$ cat src/rtl/activation_int8_pkg.sv
// Shared types and defaults for the int8 activation unit.
package activation_int8_pkg;

    localparam int ACT_W               = 8;
    localparam int RELU6_MAX_DEFAULT   = 6;
    localparam int LEAKY_SHIFT_DEFAULT = 2;

    typedef logic signed [ACT_W-1:0] act_t;

    typedef struct packed {
        act_t relu6;
        act_t leaky;
        act_t gelu;
    } act_result_t;

    localparam act_t ACT_ZERO = '0;

endpackage

$ cat src/rtl/activation_int8_core.sv
// Combinational evaluation of ReLU6, LeakyReLU and coarse GELU on one int8 sample.
module activation_int8_core
    import activation_int8_pkg::*;
#(
    parameter int RELU6_MAX   = RELU6_MAX_DEFAULT,
    parameter int LEAKY_SHIFT = LEAKY_SHIFT_DEFAULT
) (
    input  act_t x,
    output act_t y_relu6,
    output act_t y_leaky,
    output act_t y_gelu
);

    localparam act_t RELU6_LIM = act_t'(RELU6_MAX);

    logic x_neg;
    logic x_zero;

    assign x_neg  = x[ACT_W-1];
    assign x_zero = (x == ACT_ZERO);

    always_comb begin
        // NOTE: every output gets a default first so no path leaves one unassigned (no latch).
        y_relu6 = ACT_ZERO;
        y_leaky = x;
        y_gelu  = ACT_ZERO;

        if (x_neg) begin
            // Arithmetic shift on a signed operand floors toward -inf, so -1 stays -1.
            y_leaky = x >>> LEAKY_SHIFT;
        end else begin
            y_relu6 = (x > RELU6_LIM) ? RELU6_LIM : x;
            if (!x_zero) begin
                y_gelu = x >>> 1;
            end
        end
    end

endmodule

$ cat src/rtl/activation_int8_unit.sv
// Registered int8 activation unit: one sample in, three activations out one cycle later.
module activation_int8_unit
    import activation_int8_pkg::*;
#(
    parameter int RELU6_MAX   = RELU6_MAX_DEFAULT,
    parameter int LEAKY_SHIFT = LEAKY_SHIFT_DEFAULT
) (
    input  logic                    clk,
    input  logic                    rst,
    input  logic                    in_valid,
    input  logic signed [ACT_W-1:0] x,
    output logic                    out_valid,
    output logic signed [ACT_W-1:0] y_relu6,
    output logic signed [ACT_W-1:0] y_leaky,
    output logic signed [ACT_W-1:0] y_gelu
);

    act_result_t res_d;
    act_result_t res_q;
    logic        valid_q;

    activation_int8_core #(
        .RELU6_MAX   (RELU6_MAX),
        .LEAKY_SHIFT (LEAKY_SHIFT)
    ) u_core (
        .x       (x),
        .y_relu6 (res_d.relu6),
        .y_leaky (res_d.leaky),
        .y_gelu  (res_d.gelu)
    );

    // NOTE: the result registers are reset too, since downstream sees y_* = 0 while in reset.
    always_ff @(posedge clk or posedge rst) begin
        if (rst) begin
            valid_q <= 1'b0;
            res_q   <= '0;
        end else begin
            // NOTE: non-blocking assignments keep register updates order-independent.
            valid_q <= in_valid;
            if (in_valid) begin
                res_q <= res_d;
            end
        end
    end

    assign out_valid = valid_q;
    assign y_relu6   = res_q.relu6;
    assign y_leaky   = res_q.leaky;
    assign y_gelu    = res_q.gelu;

endmodule

$ cat config.mk
export PLATFORM = ihp-sg13g2
export DESIGN_NAME = activation_int8_unit
export DESIGN_NICKNAME = d
export VERILOG_FILES = /design/src/rtl/activation_int8_pkg.sv /design/src/rtl/activation_int8_core.sv /design/src/rtl/activation_int8_unit.sv
export SDC_FILE = /design/constraint.sdc
export NUM_CORES = 1
export LEC_CHECK = 0
export ABC_AREA = 1
export BUFFER_PORTS_ARGS = -buffer_cell sg13g2_buf_2
export CAP_MARGIN = 20
export CORE_UTILIZATION = 35
export CTS_CLUSTER_SIZE = 6
export DETAILED_ROUTE_END_ITERATION = 6
export HOLD_SLACK_MARGIN = 0.15
export PLACE_DENSITY_LB_ADDON = 0.2
export SLEW_MARGIN = 10
export SYNTH_ARGS = -nofsm -noshare
export SYNTH_HDL_FRONTEND = slang
export SYNTH_SLANG_ARGS = --single-unit
export TNS_END_PERCENT = 5
$ cat constraint.sdc
create_clock -name clk -period 1.04 [get_ports clk]
set_input_delay 0.312 -clock clk [delete_from_list [all_inputs] [get_ports clk]]
set_output_delay 0.312 -clock clk [all_outputs]
set_load 0.05 [all_outputs]
==> impl_table.tex, run 1 <==
\begin{tabular}{lr}
\hline
Metric & Value \\
\hline
\multicolumn{2}{l}{\textbf{Critical path}} \\
\quad Kind of launch point of the worst setup path & flop \\
\quad Cell at the slowest stage of the critical path & sg13g2\_dfrbpq\_1 \\
\quad Worst r2r dst & y\_gelu[3] \\
\quad Startpoint of the worst-slack reg-to-reg timing path & y\_gelu[3] \\
\quad Crit path DAT & roughly 0.54 ns \\
\quad Worst path buffer plus inverter count & 1 \\
\quad Reg2reg setup slack & 0.60 ns \\
\quad Kind of cell adding the most delay to the critical path & flip-flops \\
\quad Worst-case reg-to-reg path depth & 2 \\
\quad Data required time of the critical path & between 0.7 and 0.8 ns \\
\quad Largest incremental delay on the critical path & 0.20 ns \\
\quad Kind of capture point of the worst setup path & output pin \\
\quad Critical path class & flop to output pin \\
\quad CP Cell Sequence & buf\_2 \\
\quad Peak fanout along the critical path & 2 \\
\multicolumn{2}{l}{\textbf{Route}} \\
\quad Post-route ant nets & 0 \\
\quad Post-detailed-route wirelength per cell & 23.5 um \\
\quad Post-detailed-route DRC marker count & 0 \\
\quad Aggregate routed wire length & 2.91 mm \\
\quad Number of detailed-routing iterations run before antenna repair & 4 \\
\quad Number of violations reported at the end of detailed-routing iteration 0 & 43 \\
\quad Number of vias per cell & 4.97 \\
\quad Via count & 616 \\
\multicolumn{2}{l}{\textbf{Layout}} \\
\quad \# diodes & 0 \\
\quad Area Growth Syn to Fin & 21.3\% \\
\quad Net count, final & between 100 and 150 \\
\quad Footprint of the multi-input gates & approximately 430 um\^{}2 \\
\quad Fraction of layout cells with a size suffix above 1 & 33.9\% \\
\quad Register area & 882 um\^{}2 \\
\quad Fill cell instance count of the final layout & around 250 \\
\multicolumn{2}{l}{\textbf{Global routing}} \\
\quad Vias in the first global route & 708 \\
\quad GRT Residual Overflow & 0 \\
\quad Global-route wire length before repair & 4.37 mm \\
\quad Pin count of the biggest net entering global routing & 9 \\
\quad Antenna violations before repair & 0 \\
\quad Tot GR Track Use & 4.40\% \\
\multicolumn{2}{l}{\textbf{Timing}} \\
\quad Sum of negative setup slack & 0 ns \\
\quad Final number of setup-violating endpoints & 0 \\
\quad Final worst path period share & 81.8\% \\
\quad Final Max Slew Viols & 0 \\
\quad Slew margin rel. & 94.9\% \\
\quad Worst Clk Skew & 0 ns \\
\quad Transition time at the pin with the least slew margin & 0.127 ns \\
\quad Unrepaired setup endpoints after global routing & no \\
\quad Final hold viol count & 0 \\
\quad Number of max-fanout violations in the final report & 0 \\
\quad Final min period & 0.851 ns \\
\quad Maximum clock frequency & 1180 MHz \\
\multicolumn{2}{l}{\textbf{Die}} \\
\quad Tapcells inserted & 0 \\
\quad Full die area & $\sim$0.010 mm\^{}2 \\
\quad Number of cell rows & 16 \\
\quad Die Span X & around 100 um \\
\quad Boundary pin count & 36 \\
\quad Die height & 99.8 um \\
\quad Starting Density & 37.7\% \\
\quad Std-Cell Core Area & 0.00389 mm\^{}2 \\
\multicolumn{2}{l}{\textbf{Hold path}} \\
\quad Start point of the worst min-delay path & in\_valid \\
\quad Worst min-delay path category & input port to flop \\
\quad Capture endpoint of the worst hold path & out\_valid \\
\quad Count of cells along the worst hold path & 1 \\
\multicolumn{2}{l}{\textbf{Clocking}} \\
\quad Number of clock buffers inserted by TritonCTS & 5 \\
\quad Clock-pin slew reported for the worst setup and hold paths after clock tree synthesis & roughly 0.06 ns \\
\quad Source-to-sink clock delay at the later pin of the worst-skew pair & between 0.15 and 0.2 ns \\
\quad Total setup buffers inserted after CTS & 0 \\
\quad Longest Clk Path Bufs & 2 \\
\quad Number of hold buffers added after cts & 0 \\
\quad Quantity of gates resized following cts & 0 \\
\quad H-tree depth reported by CTS & 2 \\
\quad \# clock sinks & 18 \\
\quad CTS root buffer & sg13g2\_buf\_2 \\
\quad CTS tree & built \\
\multicolumn{2}{l}{\textbf{Logic synthesis}} \\
\quad Netlist area before placement & 0.00147 mm\^{}2 \\
\quad Number of warning messages in the yosys log & 1 \\
\quad Post-synthesis average cell area & 16.7 um\^{}2 \\
\quad Cells after Synth & 88 \\
\quad Post-synthesis sequential element count & 18 \\
\quad Distinct cell type count of the synthesized netlist & 19 \\
\quad Share of the synthesized area in the top cell type & 60.1\% \\
\quad Sequential area share after synthesis & 60.1\% \\
\quad Dominant cell type by area after synthesis & sg13g2\_dfrbpq\_1 \\
\quad Top area cells in the synthesized netlist & sg13g2\_dfrbpq\_1, sg13g2\_nand2\_1, sg13g2\_buf\_1 \\
\quad Most used flip-flop cell after synthesis & sg13g2\_dfrbpq\_1 \\
\multicolumn{2}{l}{\textbf{Placement}} \\
\quad Quantity of I/O buffers inserted on ports & 28 \\
\quad Final HPWL from detailed placement & roughly 2.3 mm \\
\quad Routability Congestion & 0.511 \\
\multicolumn{2}{l}{\textbf{Power and ir drop}} \\
\quad Static power due to leakage & 138 nW \\
\quad Final total power & between 1.5 and 2 mW \\
\quad Total power density per cell area & 849 mW/mm\^{}2 \\
\quad VDD IR-drop max & 5.09 mV \\
\multicolumn{2}{l}{\textbf{Outcome}} \\
\quad Result of the run & finished, final reports clean \\
\multicolumn{2}{l}{\textbf{Run}} \\
\quad Max-cap violations & 0 \\
\hline
\end{tabular}
[cells in the mapped netlist (2+ instances only)]
cell / instances
sg13g2_inv_4: 2
sg13g2_nor2b_2: 2
sg13g2_inv_1: 8
sg13g2_a21oi_1: 4
sg13g2_nand2_1: 25
sg13g2_nand3_1: 4
sg13g2_a21o_1: 3
sg13g2_a22oi_1: 2
sg13g2_buf_1: 7
sg13g2_nor2_1: 2
sg13g2_dfrbpq_1: 18
sg13g2_o21ai_1: 4
[final cells by class]
class / instances / share of cell area, %
clock buffers: 5 / 2.55
tie cells: 7 / 2.85
repair buffers: 31 / 16.1
clock inverters: 2 / 0.612
inverters: 11 / 4.08
flip-flops and latches: 18 / 49.5
multi-input cells: 50 / 24.3
[through the flow]
| stage | area (um^2) | setup WS (ns) | cells | utilization (%) | hold slack, ns |
|---|---|---|---|---|---|
| floorplan | 1510 | 0.233 | 94 | - | 0.344 |
| detailed placement | 1720 | 0.163 | 117 | 44.3 | 0.285 |
| finish | 1780 | 0.189 | 124 | 45.8 | 0.256 |
| global route | 1780 | 0.129 | 124 | 45.8 | 0.236 |
| CTS | 1780 | 0.176 | 124 | 45.8 | 0.251 |
| global placement | 1720 | 0.154 | 117 | 44.3 | 0.278 |
[cells by family (layout without fill, tap and decap cells)]
logic type / after synthesis / count (layout) / synth area share [%]
buffers and inverters: 19 / 49 / 10.0
DFF: 18 / 18 / 60.1
AOI/OAI and AO/OA: 13 / 13 / 9.02
and+or+nand+nor: 37 / 37 / 20.4
other: 1 / 7 / 0.494
[where the power goes]
part	switching [mW]	total, mW	internal [mW]
clock network	0.147	0.249	0.101
logic	0.188	0.258	0.0701
registers	0.0179	1.01	0.987
[state kept, by name, summed over array words and instances, names as in the netlist]
register / flops
y_leaky: 8
y_gelu: 6
out_valid: 1
y_relu6: 3
[placed cells by master, fill, tap and decap left out, types with 2 or more instances in the layout]
cell type and instances:
sg13g2_buf_2 35, sg13g2_nand2_1 25, sg13g2_dfrbpq_1 18, sg13g2_inv_1 10, sg13g2_tielo 7, sg13g2_nand3_1 4, sg13g2_o21ai_1 4, sg13g2_a21oi_1 4
sg13g2_a21o_1 3, sg13g2_inv_4 2, sg13g2_nor2b_2 2, sg13g2_nor2_1 2, sg13g2_a22oi_1 2
[worst max-delay path by stage]
stage | from | to | slack [ns] | depth (start not counted)
after detailed placement | in_valid | y_gelu[4] | 0.16 | 5
after global placement | in_valid | y_gelu[5] | 0.15 | 5
after floorplan | rst | out_valid | 0.23 | 1
after global routing | y_leaky[0] | y_leaky[0] | 0.13 | 1
final | y_leaky[0] | y_leaky[0] | 0.19 | 1
after CTS | y_leaky[0] | y_leaky[0] | 0.18 | 1
[per-layer routing]
metal	track usage, %	share of wire [%]	vias to the layer above	wire length [um]
Metal5	0	0	-	0
Metal1	-	-	348	-
Metal3	7.42	49	4	1440
Metal2	10.6	50	264	1450
Metal4	0	0.72	0	21
Note: power is estimated with default switching activity, not from simulation.
==> run 2: changes to the inputs <==
Settings changed: ABC_AREA 1 to 0.
Clock period 1.04 ns to 0.8 ns, I/O delays scaled along.
==> run 2 against run 1 <==
Synthesized cell count is 9.1% lower; first-iteration DRC count is 47% higher; die area is 0.16% lower.
==> impl_table.tex, run 2 <==
\begin{tabular}{lr}
\hline
Metric & Value \\
\hline
\multicolumn{2}{l}{\textbf{Die}} \\
\quad Number of cell rows & 16 (unchanged) \\
\quad Boundary pin count & 36 (unchanged) \\
\quad Full die area & 0.00994 mm\^{}2 (-0.16\%) \\
\quad Die Span X & 99.7 um (about the same) \\
\quad Die height & 99.7 um (about the same) \\
\quad Starting Density & 37.6\% (-0.093 points) \\
\quad Tapcells inserted & 0 (unchanged) \\
\quad Std-Cell Core Area & 0.00389 mm\^{}2 (unchanged) \\
\multicolumn{2}{l}{\textbf{Placement}} \\
\quad Final HPWL from detailed placement & 2.36 mm (+0.53\%) \\
\quad Pre-CTS setup slack & -0.0747 ns (-0.238 ns) \\
\quad Routability Congestion & 0.490 (-4.1\%) \\
\quad Placed Instances & 115 (-1.7\%) \\
\quad Quantity of I/O buffers inserted on ports & 28 (unchanged) \\
\multicolumn{2}{l}{\textbf{Global routing}} \\
\quad Global-route wire length before repair & 4.69 mm (+7.3\%) \\
\quad Antenna violations before repair & 0 (unchanged) \\
\quad Vias in the first global route & 720 (+1.7\%) \\
\quad GRT Residual Overflow & 0 (unchanged) \\
\quad Pin count of the biggest net entering global routing & 9 (unchanged) \\
\quad Tot GR Track Use & 4.61\% (+0.21 points) \\
\multicolumn{2}{l}{\textbf{Route}} \\
\quad Aggregate routed wire length & 2.96 mm (+1.6\%) \\
\quad Post-route ant nets & 0 (unchanged) \\
\quad Via count & 614 (-0.32\%) \\
\quad Post-detailed-route wirelength per cell & 24.3 um (+3.3\%) \\
\quad Number of violations reported at the end of detailed-routing iteration 0 & 63 (+47\%) \\
\quad Number of detailed-routing iterations run before antenna repair & 4 (unchanged) \\
\quad Number of vias per cell & 5.03 (+1.3\%) \\
\quad Post-detailed-route DRC marker count & 0 (unchanged) \\
\multicolumn{2}{l}{\textbf{Timing}} \\
\quad Slew margin rel. & 95.0\% (about the same) \\
\quad Final worst path period share & a little over nine tenths \\
\quad Maximum clock frequency & 1330 MHz \\
\quad Final min period & 0.755 ns \\
\quad Min setup slack post-route & 0.0455 ns (-0.144 ns) \\
\quad Sum of negative setup slack & 0 ns (unchanged) \\
\quad Number of max-fanout violations in the final report & 0 (unchanged) \\
\quad Final Max Slew Viols & 0 (unchanged) \\
\quad Transition time at the pin with the least slew margin & 0.127 ns (-0.0000823 ns) \\
\quad Unrepaired setup endpoints after global routing & yes \\
\quad Final number of setup-violating endpoints & 0 (unchanged) \\
\quad Final hold viol count & 0 (unchanged) \\
\quad Worst Clk Skew & 0 ns (unchanged) \\
\multicolumn{2}{l}{\textbf{Layout}} \\
\quad Non-filler cells in the finished layout & 122 (-1.6\%) \\
\quad Most common library cell in the layout ignoring fill and taps & sg13g2\_buf\_8 \\
\quad Register area & 884 um\^{}2 (+0.21\%) \\
\quad Area Growth Syn to Fin & 44.6\% \\
\quad \# diodes & 0 (unchanged) \\
\quad Fraction of layout cells with a size suffix above 1 & 33.6\% (-0.26 points) \\
\quad Largest register FFs & 8 (unchanged) \\
\quad Footprint of the multi-input gates & 470 um\^{}2 (+8.8\%) \\
\quad Commonest cells after routing, fill and taps aside & sg13g2\_buf\_8, sg13g2\_buf\_2, sg13g2\_dfrbpq\_1 \\
\quad Net count, final & 133 (-1.5\%) \\
\quad Fill cell instance count of the final layout & 227 (-8.5\%) \\
\multicolumn{2}{l}{\textbf{Critical path}} \\
\quad Peak fanout along the critical path & 2 (unchanged) \\
\quad Cell at the slowest stage of the critical path & sg13g2\_dfrbpq\_1 \\
\quad Worst path buffer plus inverter count & 1 (unchanged) \\
\quad Critical path class & flop to output pin \\
\quad Largest incremental delay on the critical path & 0.22 ns (+0.02 ns) \\
\quad Kind of cell adding the most delay to the critical path & flip-flops \\
\quad Kind of launch point of the worst setup path & flop \\
\quad Kind of capture point of the worst setup path & output pin \\
\quad CP Cell Sequence & buf\_8 \\
\quad Crit path DAT & 0.51 ns (-0.03 ns) \\
\quad Data required time of the critical path & 0.56 ns (-0.17 ns) \\
\multicolumn{2}{l}{\textbf{Logic synthesis}} \\
\quad Top area cells in the synthesized netlist & sg13g2\_dfrbpq\_1, sg13g2\_mux2\_1, sg13g2\_a21oi\_1 \\
\quad Most used flip-flop cell after synthesis & sg13g2\_dfrbpq\_1 \\
\quad Share of the synthesized area in the top cell type & 60.2\% (+0.15 points) \\
\quad Distinct cell type count of the synthesized netlist & 15 (-4) \\
\quad Post-synthesis average cell area & 18.3 um\^{}2 (+9.7\%) \\
\quad Post-synthesis sequential element count & 18 (unchanged) \\
\quad Ranking of synthesized cells by instance count & sg13g2\_dfrbpq\_1, sg13g2\_a21oi\_1, sg13g2\_nor2\_1 \\
\quad Number of warning messages in the yosys log & 1 (unchanged) \\
\quad Dominant cell type by area after synthesis & sg13g2\_dfrbpq\_1 \\
\quad Most instantiated library cell after synthesis & sg13g2\_dfrbpq\_1 \\
\quad Cells after Synth & 80 (-9.1\%) \\
\quad Netlist area before placement & 0.00146 mm\^{}2 (-0.25\%) \\
\quad Sequential area share after synthesis & 60.2\% (+0.15 points) \\
\multicolumn{2}{l}{\textbf{Run}} \\
\quad Max-cap violations & 0 (unchanged) \\
\multicolumn{2}{l}{\textbf{Hold path}} \\
\quad Worst min-delay path category & input port to flop \\
\multicolumn{2}{l}{\textbf{Power and ir drop}} \\
\quad Total power density per cell area & 993 mW/mm\^{}2 (+17\%) \\
\quad VDD IR-drop max & 5.79 mV (+14\%) \\
\quad Static power due to leakage & 127 nW (-7.7\%) \\
\multicolumn{2}{l}{\textbf{Clocking}} \\
\quad Total setup buffers inserted after CTS & 0 (unchanged) \\
\quad Number of hold buffers added after cts & 0 (unchanged) \\
\quad CTS root buffer & sg13g2\_buf\_2 \\
\quad Number of clock buffers inserted by TritonCTS & 5 (unchanged) \\
\quad Longest Clk Path Bufs & 2 (unchanged) \\
\quad CTS tree & built \\
\quad Source-to-sink clock delay at the later pin of the worst-skew pair & 0.19 ns (about the same) \\
\quad Clock-pin slew reported for the worst setup and hold paths after clock tree synthesis & 0.06 ns (about the same) \\
\quad \# clock sinks & 18 (unchanged) \\
\quad H-tree depth reported by CTS & 2 (unchanged) \\
\multicolumn{2}{l}{\textbf{Outcome}} \\
\quad Result of the run & finished, final reports clean \\
\hline
\end{tabular}
-- run 2: cell count changes after synthesis, sizes merged, moves of 2 or more --
| cell | change |
|---|---|
| a22oi | -2 |
| nor2 | +8 |
| nor2b | +2 |
| nand2b | +5 |
| inv | -7 |
| mux2 | +6 |
| a21o | -3 |
| nand3 | -4 |
| a21oi | +6 |
| o21ai | +2 |
| nand2 | -25 |
| buf | +3 |
-- run 2: metal layers --
layer	wire length (um)	track usage (%)	up-vias
Metal5	0	0	-
Metal4	14	0	0
Metal3	1440	7.65	3
Metal2	1510	11.2	264
Metal1	-	-	347
-- run 2: final timing paths --
path	from	endpoint	slack [ns]	depth (start not counted)
setup / recovery	y_leaky[1]	y_leaky[1]	0.05	1
hold / removal	x[1]	y_relu6[1]	0.27	3
setup reg to reg	y_leaky[1]	y_leaky[1]	0.36	2
hold reg to reg	y_relu6[1]	y_relu6[1]	0.30	2
max in group asynchronous	rst	out_valid	0.29	3
min in group asynchronous	rst	y_gelu[0]	0.33	2
-- run 2: layout make-up --
type / instances / area share [%]
flip-flops and latches: 18 / 41.7
inverters: 4 / 1.03
multi-input cells: 46 / 22.2
clock inverters: 2 / 0.514
repair buffers: 40 / 30.0
tie cells: 7 / 2.40
clock buffers: 5 / 2.14
-- run 2: cell families (layout without fill, tap and decap cells) --
group	count (synthesis)	count (layout)	share of synthesized area (%)
flops	18	18	60.2
other cells	1	7	0.496
compound gates	16	16	9.91
mux	6	6	7.43
simple gates	24	24	14.7
buf+inv	15	51	7.19
-- run 2: metrics by stage --
step,util [%],power (mW),hold slack [ns],instance area (um^2)
after floorplan,-,1.56,0.272,1510
after CTS,48.6,2.01,0.261,1890
after global placement,47.1,1.68,0.278,1830
after global routing,54.4,2.19,0.261,2120
final,54.4,2.10,0.266,2120
after detailed placement,47.1,1.69,0.281,1830
-- run 2: timing repair --
item / 4_1_cts / 5_1_grt
endpoints found under the setup margin: 1 / 17
pin swaps: 0 / 0
cloned: 0 / 0
resized for setup: 1 / 32
-- run 2: where the power goes --
part           switching, mW  internal [mW]
registers             0.0374           1.28
clock network          0.202          0.132
logic                  0.244          0.207
